===== src/rtl/aes_round_ctrl.sv =====
// aes_round_ctrl: round sequencer for an iterative AES encryption core.
// The round datapath and the key schedule live outside this block. Each
// cycle the controller presents the state register, a round-key index and a
// datapath mode, then captures the combinational result. The initial
// AddRoundKey is followed by NR-1 full rounds and one final round, so
// ciphertext appears NR+1 edges after a block is accepted.
// Optional build macro AES_ROUND_CTRL_ABORT_EN adds an 'abort' input that
// drops the block in flight and returns the controller to IDLE.
//
// Handshakes: a transfer happens on a rising edge where valid and ready are
// both 1. in_ready is 1 only in IDLE. out_valid is 1 only in DONE, and
// data_out holds there until out_ready is seen. Neither side may make its
// valid depend on the other side's ready.
module aes_round_ctrl #(
    parameter int NR = 10
) (
    input  logic         CLK,
    input  logic         RST,
`ifdef AES_ROUND_CTRL_ABORT_EN
    input  logic         abort,
`endif
    input  logic         in_valid,
    output logic         in_ready,
    input  logic [127:0] data_in,
    output logic         out_valid,
    input  logic         out_ready,
    output logic [127:0] data_out,
    output logic [3:0]   key_idx,
    input  logic [127:0] Key_exp,
    output logic [1:0]   dp_mode,
    output logic [127:0] dp_state,
    input  logic [127:0] dp_result,
    output logic         busy,
    output logic [2:0]   dbg_state_o
);

    typedef enum logic [2:0] {
        S_IDLE  = 3'd0,
        S_INIT  = 3'd1,
        S_ROUND = 3'd2,
        S_FINAL = 3'd3,
        S_DONE  = 3'd4
    } fsm_e;

    localparam logic [3:0] LAST_FULL = 4'(NR - 1);
    localparam logic [3:0] KEY_LAST  = 4'(NR);

    localparam logic [1:0] MODE_ARK   = 2'd0;
    localparam logic [1:0] MODE_FULL  = 2'd1;
    localparam logic [1:0] MODE_FINAL = 2'd2;

    fsm_e         fsm_q, fsm_d;
    logic [127:0] state_q, state_d;
    logic [3:0]   cnt_q, cnt_d;
    logic         abort_req;

    // The round key goes straight from the key schedule into the datapath;
    // the controller only chooses which key is selected.
    logic         unused_key;
    assign unused_key = ^Key_exp;

`ifdef AES_ROUND_CTRL_ABORT_EN
    assign abort_req = abort;
`else
    assign abort_req = 1'b0;
`endif

    // State register: FSM, cipher state and round counter.
    always_ff @(posedge CLK or posedge RST) begin
        if (RST) begin
            fsm_q   <= S_IDLE;
            state_q <= '0;
            cnt_q   <= '0;
        end else begin
            fsm_q   <= fsm_d;
            state_q <= state_d;
            cnt_q   <= cnt_d;
        end
    end

    // Next-state logic: load, sequence the rounds, wait for the consumer.
    always_comb begin
        fsm_d   = fsm_q;
        state_d = state_q;
        cnt_d   = cnt_q;
        unique case (fsm_q)
            S_IDLE: begin
                if (in_valid) begin
                    state_d = data_in;
                    cnt_d   = '0;
                    fsm_d   = S_INIT;
                end
            end
            S_INIT: begin
                state_d = dp_result;
                cnt_d   = 4'd1;
                fsm_d   = S_ROUND;
            end
            S_ROUND: begin
                state_d = dp_result;
                cnt_d   = cnt_q + 4'd1;
                if (cnt_q == LAST_FULL) begin
                    fsm_d = S_FINAL;
                end
            end
            S_FINAL: begin
                state_d = dp_result;
                fsm_d   = S_DONE;
            end
            S_DONE: begin
                // Going straight back to IDLE guarantees one idle cycle
                // between blocks.
                if (out_ready) begin
                    fsm_d = S_IDLE;
                end
            end
            default: begin
                fsm_d = S_IDLE;
            end
        endcase
        // Abort wins over everything, including a pending out_ready.
        if (abort_req && (fsm_q != S_IDLE)) begin
            fsm_d = S_IDLE;
            cnt_d = '0;
        end
    end

    // Output decode: handshake flags and datapath control per state.
    always_comb begin
        in_ready    = (fsm_q == S_IDLE);
        busy        = (fsm_q != S_IDLE);
        out_valid   = (fsm_q == S_DONE);
        data_out    = state_q;
        dp_state    = state_q;
        dbg_state_o = fsm_q;
        key_idx     = 4'd0;
        dp_mode     = MODE_ARK;
        unique case (fsm_q)
            S_ROUND: begin
                key_idx = cnt_q;
                dp_mode = MODE_FULL;
            end
            S_FINAL: begin
                key_idx = KEY_LAST;
                dp_mode = MODE_FINAL;
            end
            default: begin
                key_idx = 4'd0;
                dp_mode = MODE_ARK;
            end
        endcase
    end

endmodule

===== config.mk =====
export PLATFORM = ihp-sg13g2
export DESIGN_NAME = aes_round_ctrl
export DESIGN_NICKNAME = d
export VERILOG_FILES = /design/src/rtl/aes_round_ctrl.sv
export SDC_FILE = /design/constraint.sdc
export NUM_CORES = 1
export LEC_CHECK = 0
export ABC_AREA = 1
export BUFFER_PORTS_ARGS = -buffer_cell sg13g2_buf_2
export CELL_PAD_IN_SITES_DETAIL_PLACEMENT = 0
export CELL_PAD_IN_SITES_GLOBAL_PLACEMENT = 1
export CORE_ASPECT_RATIO = 2
export CORE_MARGIN = 25
export CORE_UTILIZATION = 27
export CTS_BUF_LIST = sg13g2_buf_8
export DETAILED_ROUTE_END_ITERATION = 8
export HOLD_SLACK_MARGIN = 0.08
export PLACE_DENSITY_LB_ADDON = 0.1
export SLEW_MARGIN = 20
export SYNTH_ARGS = -nofsm -noshare
export SYNTH_HDL_FRONTEND = slang
export SYNTH_SLANG_ARGS = --single-unit

===== constraint.sdc =====
create_clock -name CLK -period 2.8 [get_ports CLK]
set_input_delay 0.28 -clock CLK [delete_from_list [all_inputs] [get_ports CLK]]
set_output_delay 0.28 -clock CLK [all_outputs]
set_load 0.005 [all_outputs]

==> results of run 1 <==
[cells in the mapped netlist]
master	n
a21o_1	1
nand2b_1	1
nand2_1	784
buf_8	26
buf_2	15
nor2_1	4
buf_4	13
inv_4	1
a22oi_1	1
xnor2_1	1
a21oi_1	1
nor2_2	1
nor3_1	3
buf_16	1
o21ai_1	2
dfrbpq_1	135
nand3_1	5
inv_2	1
buf_1	130
nand2_2	2
inv_1	11
[logic make-up after synthesis]
| logic type | count (synthesis) |
|---|---|
| AND/OR/NAND/NOR | 800 |
| buffers and inverters | 198 |
| flip-flops | 135 |
| AO/OA/AOI/OAI | 5 |
| XOR/XNOR | 1 |
[metrics by stage]
stage	cells	worst slack, ns	util [%]	hold WS (ns)
after global placement	1589	1.04	34.2	0.293
after detailed placement	1589	1.05	34.2	0.299
after global routing	1645	0.822	36.5	0.172
after floorplan	1139	0.00634	-	0.285
final	1645	1.02	36.5	0.213
after CTS	1645	0.932	36.5	0.178
[state kept, by name, indices dropped and copies added (netlist names)]
register     count
cnt_q            4
dbg_state_o      3
data_out       128
[final cells by class]
| class | instances | area (sq um) |
|---|---|---|
| fill | 3635 | 33700 |
| inverter | 13 | 78.0 |
| clock inverter | 7 | 38.1 |
| timing repair buffer | 635 | 5570 |
| sequential | 135 | 6610 |
| multi-input combinational | 806 | 5900 |
| clock buffer | 49 | 1160 |
[report_power, final]
group	total [mW]	internal, mW	switching (mW)
registers	4.60	4.04	0.562
logic	4.56	1.95	2.61
clock network	1.92	1.28	0.635
[worst reg2reg max path: cells and delay by family, from the launching register on]
family                 cells  stage delay, ns
buffers and inverters      5            0.92
flip-flops                 1            0.24
AND/OR/NAND/NOR            6            0.43
[routing by layer]
layer	wire length, microns	share of wire, %
Metal3	27500	56
Metal2	21900	44
Metal4	156	0.31
Metal5	0	0
[final timing paths]
path | cells past startpoint | to | start | slack, ns
worst min register to register | 2 | data_out[109] | data_out[109] | 0.30
worst max register to register | 11 | data_out[61] | dbg_state_o[2] | 1.09
worst min-delay path | 5 | data_out[49] | data_in[49] | 0.21
worst max-delay path | 6 | in_ready | dbg_state_o[2] | 1.02
max in group asynchronous | 5 | data_out[26] | RST | 1.67
min in group asynchronous | 2 | data_out[111] | RST | 0.41
==> summary.txt, run 1 <==
# DRC - 0
total of max-cap violations - 0
vias in the first global route - 8,891
Clock Latency Late Sink - 0.31 ns
vias after detailed routing - 8,014
total power draw - 11.1 mW
most frequent cells in the layout - nand2_1, buf_2, dfrbpq_1
xor/xnor share of the synthesized area - 0.100%
ratio of cells with drive above 1 in the final layout - 35.6%
clk sinks - 135
Post-Route WL - 49,600 microns
static leakage - 2200 nW
Setup Fix Bufs, Post-CTS - 0
outcome - finished with violations
simple-gate share of the synthesized area - 40.2%
Slowest Stage Delay on Critical Path - 0.23 ns
PwrDens - 573 nW/um^2
Worst path slowest cell - dfrbpq_1
clock root buffer - buf_8
synthesized cell area - 14,500 sq um
Worst-path clk slew - 0.02 ns
Fmax achieved - 0.563 GHz
RSZ-0062 raised after global routing - no
cell taking the most area after synthesis - dfrbpq_1
Final Skew - 0.00356 ns
Routed Antenna Nets - 0
initial antenna violation count - 0
GR Util Metal4 - 0%
count of port buffers added during placement - 527
Final Hold Vio Count - 0
GP Congestion - 0.624
violated checks - fanout limit
startpoint types - register
Peak supply drop - 0.0165 V
WP data required - 2.52 ns
syn avg cell area - 12.7 sq um
Synthesis Warnings - 1
Worst Max-Slew Pin Slew - 0.267 ns
Pre-antenna DRT Iters - 4
Layout area overhead - 33.3%
Cell variety after synth - 21
worst path bufs/invs - 4
H-tree depth - 5
post-synth top area share - 45.6%
max-fanout violation count - 1
hold_buf cts - 0
Avg WL per Cell - 30.1 microns
HP Class - in2reg
hpwl dp - 43,000 microns
Initial Util - 27.4%
first-pass GRT wire length - 68,700 microns
#FFs+latches synth - 135
Synthesized Nets - 1,527
DIE AREA - 80,900 sq um
gr ovfl total - 0
Final period util - 63.4%
Mapped Cells - 1,139
n_taps - 0
Worst EP arrival - 1.50 ns
Tmin final - 1.78 ns
Final setup viols - 0
crit path cell chain - nor2_2, nand2_2, inv_2, buf_1, buf_1, buf_2
GRT Util Overall - 7.88%
post-synthesis mux area share - 0%
Rel. slew slack - 89.4%
final layout net count - 2,028
final instance area - 19,400 sq um
crit-path max FO - 8
Crit. End Element - output pin
core region area - 53,100 sq um
Fin Setup TNS - 0 ns
DP Area - 18,200 sq um
largest family of logic cells by synthesized area - simple AND/OR/NAND/NOR gates
Antenna diodes - 0
CTS tree - built
largest net degree at the start of global routing - 17
most common cell after layout, fill and taps aside - nand2_1
complex-gate fraction of the synthesized area - 0.350%
I/O pins - 656
site row count - 86
# resized after CTS - 0
sequential cell area fraction in the yosys report - 45.6%
clock tree buffer depth - 3
DIE WIDTH - 214 microns
vias per std cell - 4.87
initial detailed-routing violation count - 278
Top Family by Delay on Critical Path - buffers and inverters
critical path class - reg2out
gr busiest metal - Metal2
fin. max-slew vios - 0
Metal2 usage - 15.8%
grt Metal3 use - 15.6%
Die Ht - 378 microns
most used cell, CP - buf_1
CTS Buf Count - 49
synth top area cells - dfrbpq_1, nand2_1, buf_1
Power figures use the tool's default switching activity.
==> run 2, diff against run 1 <==
CORE_UTILIZATION = 30   (was 27)
clock period = 1.8 ns   (was 2.8 ns; I/O delays follow)
==> run 2 against run 1 <==
Net effect: the flow still finishes with violations (fanout limit); first-iteration DRC count fell by 19%; utilization rose by 5.0 points; hold slack got worse by 0.099 ns; sequential power rose by 55%; critical endpoint is now busy; largest cell class unchanged; largest power group is now combinational cells.
==> summary.txt, run 2 (synthesis gave the netlist of run 1 again) <==
initial antenna violation count - 0 (unchanged)
Worst-path clk slew - 0.03 ns (about the same)
Final Skew - 0.00653 ns (+0.00297 ns)
vias in the first global route - 8,951 (+0.67%)
initial detailed-routing violation count - 225 (-19%)
Fill cells - 3,164 (-13%)
core region area - 47,500 sq um (-11%)
most common cell after layout, fill and taps aside - nand2_1
fin. max-slew vios - 0 (unchanged)
H-tree depth - 5 (unchanged)
Tmin final - 1.48 ns
crit path cell chain - nor2_2, nand2_2, buf_2, buf_1, buf_2, buf_2
startpoint types - register
Worst EP arrival - 1.30 ns (-0.20 ns)
hpwl dp - 42,600 microns (-0.93%)
worst path bufs/invs - 4 (unchanged)
Avg WL per Cell - 29.5 microns (-2.0%)
R2R setup slack - 0.39 ns (-0.70 ns)
Final setup viols - 0 (unchanged)
clock root buffer - buf_8
total of max-cap violations - 0 (unchanged)
count of port buffers added during placement - 527 (unchanged)
DIE AREA - 74,200 sq um (-8.2%)
violated checks - fanout limit
Initial Util - 30.6% (+3.2 points)
Antenna diodes - 0 (unchanged)
I/O pins - 656 (unchanged)
GRT Util Overall - 8.61% (+0.73 points)
Rel. slew slack - 90.4% (+0.99 points)
R2R cell count - 10 (-1)
Worst path slowest cell - dfrbpq_1
# DRC - 0 (unchanged)
gr ovfl total - 0 (unchanged)
Clock Latency Late Sink - 0.31 ns (about the same)
RSZ-0062 raised after global routing - no
CTS Buf Count - 49 (unchanged)
Worst Max-Slew Pin Slew - 0.242 ns (-0.0249 ns)
most used cell, CP - buf_2
fin util - 41.5% (+5.0 points)
CTS tree - built
Crit. End Element - output pin
# resized after CTS - 0 (unchanged)
Peak supply drop - 0.0311 V (+88%)
first-pass GRT wire length - 68,700 microns (about the same)
clk sinks - 135 (unchanged)
clock tree buffer depth - 3 (unchanged)
Layout area overhead - 35.7%
vias after detailed routing - 8,053 (+0.49%)
DIE WIDTH - 206 microns (-3.9%)
Setup Fix Bufs, Post-CTS - 0 (unchanged)
Pre-antenna DRT Iters - 4 (unchanged)
hold_buf cts - 4 (+4)
PwrDens - 888 nW/um^2 (+55%)
Final Hold Vio Count - 0 (unchanged)
Crit Reg-Reg Startpoint - dbg_state_o[0]
WP data required - 1.62 ns (-0.90 ns)
n_taps - 0 (unchanged)
Fmax achieved - 0.674 GHz
Worst path depth - 6 (unchanged)
CP Launch Point - dbg_state_o[0]
outcome - finished with violations
largest net degree at the start of global routing - 17 (unchanged)
Top Family by Delay on Critical Path - buffers and inverters
final layout net count - 2,050 (+1.1%)
ratio of cells with drive above 1 in the final layout - 36.1% (+0.49 points)
Fin Setup TNS - 0 ns (unchanged)
hold slack - 0.114 ns (-0.0994 ns)
Final period util - 82.4%
GP Congestion - 0.623 (-0.21%)
final instance area - 19,700 sq um (+1.8%)
max-fanout violation count - 1 (unchanged)
Setup crit end - busy
critical path class - reg2out
crit-path max FO - 8 (unchanged)
Post-Route WL - 49,200 microns (-0.73%)
Routed Antenna Nets - 0 (unchanged)
vias per std cell - 4.83 (-0.84%)
most frequent cells in the layout - nand2_1, buf_2, dfrbpq_1
Slowest Stage Delay on Critical Path - 0.24 ns (about the same)
DP Area - 18,400 sq um (+1.1%)
Critical R2R Capture - data_out[74]
site row count - 81 (-5.8%)
static leakage - 1830 nW (-16%)
Die Ht - 361 microns (-4.5%)
max reg flops - 128 (unchanged)
HP Class - in2reg
run 2: through the flow:
step / setup slack [ns] / std cells / total power [mW]
after detailed placement: 0.353 / 1602 / 14.8
after global placement: 0.377 / 1602 / 14.8
after global routing: 0.137 / 1667 / 19.0
final: 0.317 / 1667 / 17.5
after CTS: 0.249 / 1662 / 17.8
after floorplan: 0.233 / 1139 / 11.8
run 2: worst min path at each step:
stage | slack (ns) | startpoint | end | cells after the start
5_1_grt | 0.08 | data_in[108] | data_out[108] | 5
2_1_floorplan | 0.29 | data_out[30] | data_out[30] | 2
3_5_place_dp | 0.30 | data_out[2] | data_out[2] | 2
4_1_cts | 0.08 | data_in[111] | data_out[111] | 5
3_3_place_gp | 0.29 | data_out[63] | data_out[63] | 2
6_report | 0.11 | data_in[115] | data_out[115] | 5
run 2: cell type report:
| class | count | area, sq um | share of cell area [%] |
|---|---|---|---|
| clock buffer | 49 | 1160 | 5.87 |
| clock inverter | 7 | 38.1 | 0.193 |
| inverter | 13 | 79.8 | 0.405 |
| multi-input combinational | 806 | 5900 | 29.9 |
| sequential | 135 | 6610 | 33.6 |
| timing repair buffer | 657 | 5910 | 30.0 |
run 2: metal layers:
layer   GRT usage [%]  wire, microns  vias to the layer above  part of all wire, %
Metal5              0              0                        -                    0
Metal4              0             87                        0                 0.18
Metal3           16.9          27000                       22                   55
Metal2           17.5          22100                     3577                   45
Metal1              -              -                     4454                    -
run 2: power breakdown:
group | switching (mW) | internal [mW] | total [mW]
Sequential | 0.855 | 6.29 | 7.14
Clock | 0.976 | 2.00 | 2.98
Combinational | 4.13 | 3.24 | 7.37
run 2: worst min-delay path: stages:
cell	delay (ns)
buf_2	0.06
nand2_1	0.03
nand2_1	0.04
nand2_1	0.03
nand2_1	0.04
==> run 3, diff against run 2 <==
clock period = 1.45 ns   (was 1.8 ns; I/O delays follow)
==> run 3 against run 2 <==
Net effect: the flow still finishes with violations (fanout limit); register-to-register slack got worse by 0.25 ns; global-route usage rose by 0.29 points; final area rose by 14%; sequential cell count did not move; largest cell class is now non-clock buffers; highest routed layer unchanged.
==> summary.txt, run 3 (synthesis gave the netlist of run 1 again) <==
WP data required - 1.64 ns (+0.02 ns)
hpwl dp - 42,500 microns (-0.35%)
count of port buffers added during placement - 527 (unchanged)
Worst EP arrival - 1.50 ns (+0.20 ns)
critical path class - reg2reg
DIE AREA - 74,200 sq um (unchanged)
Crit. End Element - register
Final Skew - 0.00717 ns (+0.000639 ns)
fin. max-slew vios - 0 (unchanged)
violated checks - fanout limit
DIE WIDTH - 206 microns (unchanged)
GP Congestion - 0.623 (about the same)
Slowest Stage Delay on Critical Path - 0.37 ns (+0.13 ns)
startpoint types - register
I/O pins - 656 (unchanged)
max reg flops - 128 (unchanged)
H-tree depth - 5 (unchanged)
core region area - 47,500 sq um (unchanged)
GRT Util Overall - 8.90% (+0.29 points)
Clock Latency Late Sink - 0.31 ns (about the same)
Worst Max-Slew Pin Slew - 0.237 ns (-0.00513 ns)
CTS tree - built
Die Ht - 361 microns (unchanged)
Flop pwr share - 39.8% (-1.0 points)
Final period util - 90.5%
CTS Buf Count - 49 (unchanged)
Metal3 WL - 27,900 microns (+3.2%)
vias after detailed routing - 8,711 (+8.2%)
Sw Ratio - 33.8% (-0.33 points)
Layout area overhead - 54.8%
total of max-cap violations - 0 (unchanged)
R2R setup slack - 0.14 ns (-0.25 ns)
Peak supply drop - 0.0544 V (+75%)
clock power share - 16.5% (-0.5 points)
vias in the first global route - 9,637 (+7.7%)
# DRC - 0 (unchanged)
clock tree buffer depth - 3 (unchanged)
Worst path slowest cell - dlygate4sd3_1
largest net degree at the start of global routing - 17 (unchanged)
Metal2 WL - 23,000 microns (+4.0%)
site row count - 81 (unchanged)
Antenna diodes - 0 (unchanged)
first-pass GRT wire length - 72,400 microns (+5.4%)
Worst-path clk slew - 0.02 ns (about the same)
gr ovfl total - 0 (unchanged)
Comb power frac - 43.7% (+1.6 points)
Pre-antenna DRT Iters - 4 (unchanged)
Tmin final - 1.31 ns
initial detailed-routing violation count - 262 (+16%)
Final Hold Vio Count - 0 (unchanged)
PwrDens - 998 nW/um^2 (+12%)
cell-internal power - 14.8 mW (+29%)
Fin Setup TNS - 0 ns (unchanged)
clock root buffer - buf_8
Initial Util - 30.6% (unchanged)
initial antenna violation count - 0 (unchanged)
vias per std cell - 4.75 (-1.6%)
crit-path max FO - 8 (unchanged)
Routed Antenna Nets - 0 (unchanged)
Fmax achieved - 0.762 GHz
crit path cell chain - nor2_2, nand2_2, buf_2, buf_8, nand2_1, nand2_1, dlygate4sd3_1, nand2_1, nand2_1
Rel. slew slack - 90.6% (+0.20 points)
Final setup viols - 0 (unchanged)
static leakage - 1730 nW (-5.5%)
RSZ-0062 raised after global routing - no
Post-Route WL - 51,000 microns (+3.6%)
Avg WL per Cell - 27.8 microns (-5.8%)
clk sinks - 135 (unchanged)
ratio of cells with drive above 1 in the final layout - 33.8% (-2.2 points)
most used cell, CP - nand2_1
HP Class - in2reg
Net Switching - 7.57 mW (+27%)
outcome - finished with violations
max-fanout violation count - 1 (unchanged)
n_taps - 0 (unchanged)
WL Metal4 - 105 microns (+21%)
final layout net count - 2,216 (+8.1%)
most common cell after layout, fill and taps aside - nand2_1
most frequent cells in the layout - nand2_1, buf_2, dlygate4sd3_1
hold slack - 0.0997 ns (-0.0142 ns)
run 3: final timing paths:
path                            depth (start not counted)      startpoint            end
worst max-delay path                                    9  dbg_state_o[2]   data_out[89]
worst min-delay path                                    5   dp_result[57]   data_out[57]
worst max register to register                          9  dbg_state_o[2]   data_out[89]
worst min register to register                          2    data_out[47]   data_out[47]
max in group asynchronous                               5             RST  data_out[101]
min in group asynchronous                               3             RST   data_out[12]
run 3: worst max-delay path: cells and delay by family, from the launching register on:
family	cells	cell delay (ns)
buffers and inverters	3	0.60
AND/OR/NAND/NOR	6	0.38
flip-flops	1	0.22
run 3: what timing repair did:
item,CTS,global route
endpoints found under the setup margin,1,3
hold buffers,165,0
pin swaps,0,2
hold endpoints to repair,93,0
resized for setup,1,4
setup buffers,0,2
run 3: area by class of cell:
cell class	count	area (sq um)
clock buffer	49	1160
clock inverter	7	38.1
fill	2939	25000
inverter	13	83.5
multi-input combinational	806	5900
sequential	135	6620
timing repair buffer	823	8680
run 3: metal layers:
| metal | global-route usage (%) | share of wire, % |
|---|---|---|
| Metal5 | 0 | 0 |
| Metal4 | 0 | 0.21 |
| Metal3 | 17.5 | 55 |
| Metal2 | 18.0 | 45 |
run 3: per-stage QoR:
step                utilization (%)  cells  setup slack, ns  power (mW)  area (sq um)
floorplan                         -   1139            0.510        14.6         14500
global placement               39.1   1610            0.179        18.6         18600
detailed placement             39.1   1610            0.161        18.6         18600
CTS                            47.3   1831          0.00337        22.7         22400
global route                   47.3   1833          0.00543        24.3         22500
finish                         47.3   1833            0.138        22.4         22500
run 3: power groups by stage:
stage | clock network (mW) | logic (mW) | registers [mW]
global route | 3.95 | 11.1 | 9.18
CTS | 3.76 | 9.97 | 8.97
global placement | 0 | 9.63 | 8.96
detailed placement | 0 | 9.65 | 8.98
finish | 3.70 | 9.80 | 8.91
floorplan | 0 | 6.06 | 8.52
